==> config.mk <==
export PLATFORM = asap7
export DESIGN_NAME = core_sequencer
export DESIGN_NICKNAME = d
export VERILOG_FILES = /design/src/rtl/core_sequencer.sv
export SDC_FILE = /design/constraint.sdc
export NUM_CORES = 1
export LEC_CHECK = 0
export ABC_CLOCK_PERIOD_IN_PS = 784
export BUFFER_PORTS_ARGS = -buffer_cell BUFx2_ASAP7_75t_R
export CAP_MARGIN = 20
export CORE_AREA = 1 1 12.7 12.9
export CORNER = WC
export CTS_BUF_LIST = BUFx4_ASAP7_75t_R
export DETAILED_ROUTE_END_ITERATION = 12
export DIE_AREA = 0 0 13.7 13.9
export HOLD_SLACK_MARGIN = 8.0
export PLACE_DENSITY_LB_ADDON = 0.15
export SLEW_MARGIN = 20
export SYNTH_ARGS = -nofsm -noshare
export SYNTH_HDL_FRONTEND = slang
export SYNTH_SLANG_ARGS = --single-unit
==> constraint.sdc <==
# times in ps, capacitances in fF
create_clock -name clk -period 784 [get_ports clk]
set_clock_uncertainty 10 [all_clocks]
set_input_delay 39.2 -clock clk [delete_from_list [all_inputs] [get_ports clk]]
set_output_delay 39.2 -clock clk [all_outputs]
set_load 0.5 [all_outputs]
==> src/rtl/core_sequencer.sv <==
// core_sequencer: multi-cycle instruction sequencer. Fetches a word, checks
// the opcode, steps through execute / memory / write-back and retires one
// instruction at a time. Every fault is sticky until reset.
//
// state  | meaning
// -------+-----------------------------------------------------------
// IDLE   | waiting for run
// FETCH  | imem_req high until imem_ack; the word is captured into ir
// DECODE | one cycle opcode legality check
// EXEC   | one cycle; loads and stores go on to MEM
// MEM    | dmem_req high until dmem_ack
// WB     | retire, commit pc / instret, or trap on a misaligned target
// TRAP   | sticky fault; requests held low until reset
module core_sequencer #(
  parameter int DATA_WIDTH = 32,
  parameter int RAM_WIDTH  = 31,
  parameter int FW_LENGTH  = 8
) (
  input  logic                  clk,
  input  logic                  rst_n,
  input  logic                  run,
  output logic                  imem_req,
  output logic [DATA_WIDTH-1:0] imem_addr,
  input  logic                  imem_ack,
  input  logic [DATA_WIDTH-1:0] imem_rdata,
  output logic [DATA_WIDTH-1:0] ir,
  output logic [DATA_WIDTH-1:0] pc,
  input  logic [DATA_WIDTH-1:0] alu_pc_next,
  input  logic                  alu_rf_we,
  input  logic                  alu_ram_we,
  output logic                  dmem_req,
  output logic                  dmem_we,
  input  logic                  dmem_ack,
  output logic                  rf_we,
  output logic                  retire,
  output logic [31:0]           instret,
  output logic                  trap
);

  localparam logic [2:0] S_IDLE   = 3'd0;
  localparam logic [2:0] S_FETCH  = 3'd1;
  localparam logic [2:0] S_DECODE = 3'd2;
  localparam logic [2:0] S_EXEC   = 3'd3;
  localparam logic [2:0] S_MEM    = 3'd4;
  localparam logic [2:0] S_WB     = 3'd5;
  localparam logic [2:0] S_TRAP   = 3'd6;

  // The opcode and rd fields need at least 12 bits of instruction word.
  if (DATA_WIDTH < 12 || RAM_WIDTH < 1 || RAM_WIDTH > DATA_WIDTH || FW_LENGTH < 1) begin : g_param_check
    $error("core_sequencer: unsupported parameter combination");
  end

  logic [2:0]            state_q, state_d;
  logic [DATA_WIDTH-1:0] pc_q, pc_d;
  logic [DATA_WIDTH-1:0] ir_q, ir_d;
  logic [31:0]           instret_q, instret_d;

  logic [6:0] opcode;
  logic       op_legal;
  logic       op_mem;
  logic       target_ok;

  assign opcode    = ir_q[6:0];
  assign target_ok = (alu_pc_next[1:0] == 2'b00);

  // Opcode classification for DECODE and EXEC.
  always_comb begin
    op_legal = 1'b0;
    op_mem   = 1'b0;
    case (opcode)
      7'b0110011, 7'b0010011, 7'b1100011, 7'b0110111,
      7'b0010111, 7'b1101111, 7'b1100111: op_legal = 1'b1;
      7'b0000011, 7'b0100011: begin
        op_legal = 1'b1;
        op_mem   = 1'b1;
      end
      default: op_legal = 1'b0;
    endcase
  end

  // Next-state and architectural register update.
  always_comb begin
    state_d   = state_q;
    pc_d      = pc_q;
    ir_d      = ir_q;
    instret_d = instret_q;
    case (state_q)
      S_IDLE: begin
        if (run) state_d = S_FETCH;
      end
      S_FETCH: begin
        if (imem_ack) begin
          ir_d    = imem_rdata;
          state_d = S_DECODE;
        end
      end
      S_DECODE: state_d = op_legal ? S_EXEC : S_TRAP;
      S_EXEC:   state_d = op_mem ? S_MEM : S_WB;
      S_MEM: begin
        if (dmem_ack) state_d = S_WB;
      end
      S_WB: begin
        if (!target_ok) begin
          state_d = S_TRAP;
        end else begin
          pc_d      = alu_pc_next;
          instret_d = instret_q + 32'd1;
          state_d   = run ? S_FETCH : S_IDLE;
        end
      end
      S_TRAP:  state_d = S_TRAP;
      default: state_d = S_TRAP;
    endcase
  end

  // State registers with asynchronous reset.
  always_ff @(posedge clk or negedge rst_n) begin
    if (!rst_n) begin
      state_q   <= S_IDLE;
      pc_q      <= '0;
      ir_q      <= '0;
      instret_q <= '0;
    end else begin
      state_q   <= state_d;
      pc_q      <= pc_d;
      ir_q      <= ir_d;
      instret_q <= instret_d;
    end
  end

  // Requests and strobes come from the registered state, never from an ack.
  assign imem_req  = (state_q == S_FETCH);
  assign dmem_req  = (state_q == S_MEM);
  assign dmem_we   = (state_q == S_MEM) & alu_ram_we;
  assign retire    = (state_q == S_WB) & target_ok;
  assign rf_we     = retire & alu_rf_we & (ir_q[11:7] != 5'd0);
  assign trap      = (state_q == S_TRAP);
  assign imem_addr = pc_q;
  assign pc        = pc_q;
  assign ir        = ir_q;
  assign instret   = instret_q;

endmodule

==> results of run 1 <==
==> flip-flops by register name (all words and copies together) (netlist names) <==
name / cells
imem_addr: 32
instret: 32
state_q: 3
ir: 32
==> stage by stage <==
stage,cell area (sq um),utilization
4_1_cts,101,0.742
3_3_place_gp,88.1,0.650
3_5_place_dp,88.1,0.650
2_1_floorplan,74.2,-
5_1_grt,103,0.758
6_report,103,0.758
==> synthesized netlist by cell type <==
| cell | number | area (sq um) |
|---|---|---|
| INVx1 | 99 | 4.33 |
| AND3x1 | 4 | 0.350 |
| AOI21x1 | 1 | 0.117 |
| OA211x2 | 3 | 0.350 |
| NAND2x1 | 1 | 0.0875 |
| OR2x2 | 1 | 0.0875 |
| DFFASRHQNx1 | 99 | 37.5 |
| OR3x1 | 20 | 1.75 |
| AO222x2 | 1 | 0.175 |
| TIEHIx1 | 1 | 0.0437 |
| OA21x2 | 1 | 0.102 |
| AO21x1 | 67 | 5.86 |
| OR4x1 | 19 | 1.94 |
| XNOR2x2 | 20 | 3.21 |
| BUFx2 | 48 | 3.50 |
| OAI21x1 | 1 | 0.117 |
| AND2x2 | 39 | 3.41 |
| AO211x2 | 1 | 0.233 |
| OR5x1 | 9 | 1.05 |
| XNOR2x1 | 10 | 1.75 |
| INVx2 | 1 | 0.0583 |
| AND5x1 | 1 | 0.117 |
| NOR2x1 | 39 | 3.41 |
| BUFx3 | 2 | 0.175 |
| BUFx6f | 1 | 0.146 |
==> power groups by stage <==
stage	Clock, mW	Sequential, mW	Combinational, mW
after floorplan	0	0.197	0.140
after global placement	0	0.202	0.203
after detailed placement	0	0.202	0.206
after CTS	0.0578	0.199	0.230
after global routing	0.0605	0.203	0.249
final	0.0566	0.200	0.236
==> worst min-delay path, delay by kind of cell <==
| kind | cells | cell delay [ps] |
|---|---|---|
| buf+inv | 3 | 76 |
| compound gates | 1 | 30 |
==> path summary, 6_finish.rpt <==
kind / start / end / slack, ps
max in group asynchronous: rst_n / imem_addr[14] / 609
min in group asynchronous: rst_n / instret[19] / 30
min reg2reg: instret[31] / instret[31] / 91
max: state_q[0] / ir[22] / 168
max reg2reg: state_q[0] / ir[22] / 168
min: alu_pc_next[30] / imem_addr[30] / 12
==> final cells by class <==
class                      count  area, sq um
fill                         651         32.8
multi-input combinational    238         24.1
sequential                    99         37.5
clock inverter                 7        0.467
tap                           86         2.51
timing repair buffer         381         28.3
inverter                     100         4.40
clock buffer                   9        0.919
tie                           99         4.33
==> cell families after synthesis <==
family                 Yosys count  synth area share
buffers and inverters          151             0.117
AND/OR/NAND/NOR                133             0.175
flip-flops                      99             0.537
AO/OA/AOI/OAI                   75            0.0995
XOR/XNOR                        30            0.0709
other                            1          0.000626
==> metal layers <==
| metal | up-vias | wire [microns] | global-route usage |
|---|---|---|---|
| M7 | - | 0 | 0 |
| M6 | 0 | 0 | 0 |
| M5 | 0 | 84 | 0.0398 |
| M4 | 116 | 224 | 0.0437 |
| M3 | 519 | 835 | 0.213 |
| M2 | 3111 | 572 | 0.227 |
| M1 | 2254 | - | - |
==> impl_metrics.env, run 1 <==
export IMPL_ff2ff_path_depth=7
export IMPL_ioPinCount=205
export IMPL_drc=0
export IMPL_drive_gt1_frac=0.498
export IMPL_die_h_microns=13.9
export IMPL_grt_max_degree=54
export IMPL_swShare=0.325
export IMPL_power_static_leakage_nw=980
export IMPL_grt_overflow=0
export IMPL_finalCriticalPeriod_ps=616
export IMPL_root_buffer="BUFx4"
export IMPL_crit_slowest_cell="DFFASRHQNx1"
export IMPL_yosysSeqAreaShare=0.537
export IMPL_rows=43
export IMPL_powerDensity_mw_per_mm2=4800
export IMPL_hold_ws_ps=12.3
export IMPL_rsz0062_at_grt="false"
export IMPL_fin_ws_ps=168
export IMPL_num_antenna_cells=0
export IMPL_hold_viol=0
export IMPL_cts_sinks=99
export IMPL_tns_ps=0
export IMPL_ys_warn_count=1
export IMPL_hpwlAfterDp_microns=1130
export IMPL_fin_cells=1019
export IMPL_htree_levels=3
export IMPL_clockBufferDepth=2
export IMPL_synth_seq_cells=99
export IMPL_worst_path_max_fanout=34
export IMPL_hold_buffers=151
export IMPL_worstHoldPathType="in -> reg"
export IMPL_p_int_mw=0.331
export IMPL_vias_per_cell=5.89
export IMPL_final_antenna_net_count=0
export IMPL_critPathRequiredTime_ps=866
export IMPL_dr_pass1_iters=4
export IMPL_nets=999
export IMPL_drv_slew=0
export IMPL_first_iter_violations=125
export IMPL_core_sq_um=135
export IMPL_critPathCaptureType="flop"
export IMPL_gr_usage_all_layers=0.106
export IMPL_cp_top_family="simple AND/OR/NAND/NOR gates"
export IMPL_io_buffers=204
export IMPL_clk_insertion_delay_late_ps=96
export IMPL_slew_headroom=0.292
export IMPL_worstSetupPathDepth=7
export IMPL_crit_chain="INVx1 -> AND3x1 -> AND2x2 -> BUFx5 -> NOR2x1 -> AO21x1 -> BUFx2"
export IMPL_mostFrequentLayoutCells="BUFx2 (375), DFFASRHQNx1 (99), TIEHIx1 (99)"
export IMPL_syn_area_sq_um=69.9
export IMPL_p_switching_mw=0.160
export IMPL_slowest_delay_ps=150
export IMPL_grt_pass1_wl_microns=2650
export IMPL_pre_cts_ws_ps=189
export IMPL_timing_critical_path_buf_inv=3
export IMPL_clkTransAtPathRegs_ps=42
export IMPL_critPathKind="reg -> reg"
export IMPL_num_vias=6000
export IMPL_sequentialPowerShare=0.406
export IMPL_p_total_mw=0.492
export IMPL_grt_pass1_vias=5639
export IMPL_vdd_drop_max_v=0.00244
export IMPL_outcome="finished clean"
export IMPL_hold_depth=4
export IMPL_die_x_microns=13.7
export IMPL_synth_avg_cell_area_sq_um=0.143
export IMPL_synthCells=489
export IMPL_cts_tree="built"
export IMPL_drv_cap=0
export IMPL_place_inst=829
export IMPL_tightest_slew_ps=227
export IMPL_fmax_ghz=1.62
export IMPL_dieArea_sq_um=190
export IMPL_arrival_ps=697
export IMPL_period_share=0.785
export IMPL_drt_total_wl_microns=1720
export IMPL_postCtsSetupBuffers=0
export IMPL_ys_types=25
export IMPL_final_common_cell="BUFx2"
export IMPL_setup_viol=0
export IMPL_synthToLayoutAreaGrowth_pct=46.8
export IMPL_start_kind="flop"
export IMPL_gp_congestion=0.574
export IMPL_power_share_combinational=0.478
export IMPL_start_util=0.516
export IMPL_cts_buffers=9
export IMPL_clockPowerShare=0.115
export IMPL_wl_per_cell_microns=1.68
(Power assumes the default switching activity.)
==> run 2, diff against run 1 <==
Settings changed: ABC_CLOCK_PERIOD_IN_PS 784 to 520, CORE_AREA 1 1 12.7 12.9 to 1 1 13.3 13.5, DIE_AREA 0 0 13.7 13.9 to 0 0 14.3 14.5.
Clock period 784 ps to 520 ps, I/O delays scaled along.
==> impl_metrics.env, run 2 (same netlist as run 1, synthesis figures left out) <==
export IMPL_vias_per_cell=5.77
export IMPL_crit_chain="OR3x1 -> BUFx2 -> OR4x1 -> OR5x1 -> OR5x1 -> XNOR2x2"
export IMPL_drt_total_wl_microns=1730
export IMPL_r2r_start="state_q[2]"
export IMPL_vdd_drop_max_v=0.00217
export IMPL_fmax_ghz=1.97
export IMPL_gp_congestion=0.574
export IMPL_period_share=0.974
export IMPL_worst_path_max_fanout=3
export IMPL_die_h_microns=14.5
export IMPL_rsz0062_at_grt="false"
export IMPL_synthToLayoutAreaGrowth_pct=50.7
export IMPL_wl_per_cell_microns=1.63
export IMPL_rows=46
export IMPL_finalCriticalPeriod_ps=507
export IMPL_min_to="state_q[0]"
export IMPL_slowest_delay_ps=99
export IMPL_drv_cap=0
export IMPL_place_area_sq_um=89.6
export IMPL_dieArea_sq_um=207
export IMPL_grt_overflow=0
export IMPL_p_total_mw=0.785
export IMPL_powerDensity_mw_per_mm2=7450
export IMPL_start_util=0.459
export IMPL_final_antenna_net_count=0
export IMPL_grt_pass1_vias=5872
export IMPL_fin_area_sq_um=105
export IMPL_power_static_leakage_nw=1030
export IMPL_gr_usage_all_layers=0.100
export IMPL_hpwlAfterDp_microns=1160
export IMPL_cts_buffers=9
export IMPL_num_vias=6120
export IMPL_cts_sinks=99
export IMPL_num_antenna_cells=0
export IMPL_arrival_ps=566
export IMPL_clkTransAtPathRegs_ps=37
export IMPL_clockBufferDepth=2
export IMPL_critPathCaptureType="flop"
export IMPL_first_iter_violations=172
export IMPL_ff2ff_path_depth=6
export IMPL_setup_viol=0
export IMPL_start_kind="flop"
export IMPL_grt_pass1_wl_microns=2720
export IMPL_nets=1036
export IMPL_mostFrequentLayoutCells="BUFx2 (411), DFFASRHQNx1 (99), TIEHIx1 (99)"
export IMPL_critPathKind="reg -> reg"
export IMPL_cts_tree="built"
export IMPL_root_buffer="BUFx4"
export IMPL_fin_util=0.692
export IMPL_hold_depth=5
export IMPL_cp_top_family="simple AND/OR/NAND/NOR gates"
export IMPL_r2r_slack_ps=13
export IMPL_tightest_slew_ps=173
export IMPL_cpMostUsedCell="OR5x1"
export IMPL_critPathRequiredTime_ps=579
export IMPL_drc=0
export IMPL_grt_max_degree=65
export IMPL_drive_gt1_frac=0.517
export IMPL_io_buffers=204
export IMPL_hold_viol=0
export IMPL_die_x_microns=14.3
export IMPL_crit_slowest_cell="DFFASRHQNx1"
export IMPL_core_sq_um=152
export IMPL_htree_levels=3
export IMPL_worstHoldPathType="in -> reg"
export IMPL_outcome="finished clean"
export IMPL_drv_slew=0
export IMPL_dr_pass1_iters=4
export IMPL_clk_insertion_delay_late_ps=96
export IMPL_reg2reg_to="instret[25]"
export IMPL_slew_headroom=0.458
export IMPL_ioPinCount=205
export IMPL_final_common_cell="BUFx2"
export IMPL_timing_critical_path_buf_inv=1
export IMPL_hold_path_startpoint="dmem_ack"
[run 2: cell count changes in the layout (fill, tap and decap cells not counted), moves of 2 or more]
cell	change
BUFx2	+36
INVx4	-2
BUFx4	+3
BUFx12f	-2
INVx2	-5
INVx3	+3
[run 2: what timing repair did]
item | 4_1_cts | 5_1_grt
endpoints found under the setup margin | 1 | 1
hold buffers | 174 | 19
resized for setup | 1 | 1
setup buffers | 0 | 2
hold endpoints to repair | 117 | 59
pin swaps | 0 | 0
[run 2: how the worst max path moves through the flow]
stage | startpoint | to | cells after the start
floorplan | state_q[2] | instret[16] | 7
global placement | state_q[2] | instret[25] | 6
detailed placement | state_q[2] | instret[16] | 6
CTS | state_q[2] | retire | 6
global route | state_q[2] | instret[16] | 6
finish | state_q[2] | instret[25] | 6
[run 2: final cells by class]
type,count,area [sq um]
Tap cell,92,2.68
Clock inverter,3,0.204
Sequential cell,99,37.5
Fill cell,777,46.9
Tie cell,99,4.33
Clock buffer,12,1.22
Inverter,100,4.42
Multi-Input combinational cell,238,24.1
Timing Repair Buffer,418,30.9
[run 2: worst register-to-register path, stage delays in order (launching register included)]
cell and delay (ps):
DFFASRHQNx1 99, OR3x1 54, BUFx2 37, OR4x1 68, OR5x1 90, OR5x1 79
XNOR2x2 46
[run 2: metrics by stage]
stage | cells | setup TNS [ps] | worst slack (ps) | hold WS, ps
after global routing | 1061 | 0 | 0.968 | 11.8
after floorplan | 587 | -20.5 | -5.88 | -12.2
after CTS | 1040 | 0 | 6.64 | -52.7
after global placement | 851 | 0 | 25.5 | 52.2
final | 1061 | 0 | 13.4 | 11.5
after detailed placement | 851 | 0 | 19.6 | 52.5
[run 2: layer usage]
| metal | GRT usage | routed length, microns |
|---|---|---|
| M4 | 0.0466 | 212 |
| M5 | 0.0413 | 94 |
| M7 | 0 | 0 |
| M6 | 0 | 0 |
| M3 | 0.198 | 842 |
| M2 | 0.207 | 582 |
[run 2: report_power, final]
part / total, mW / internal, mW / switching (mW)
Combinational: 0.401 / 0.247 / 0.152
Clock: 0.0883 / 0.0341 / 0.0542
Sequential: 0.296 / 0.256 / 0.0395
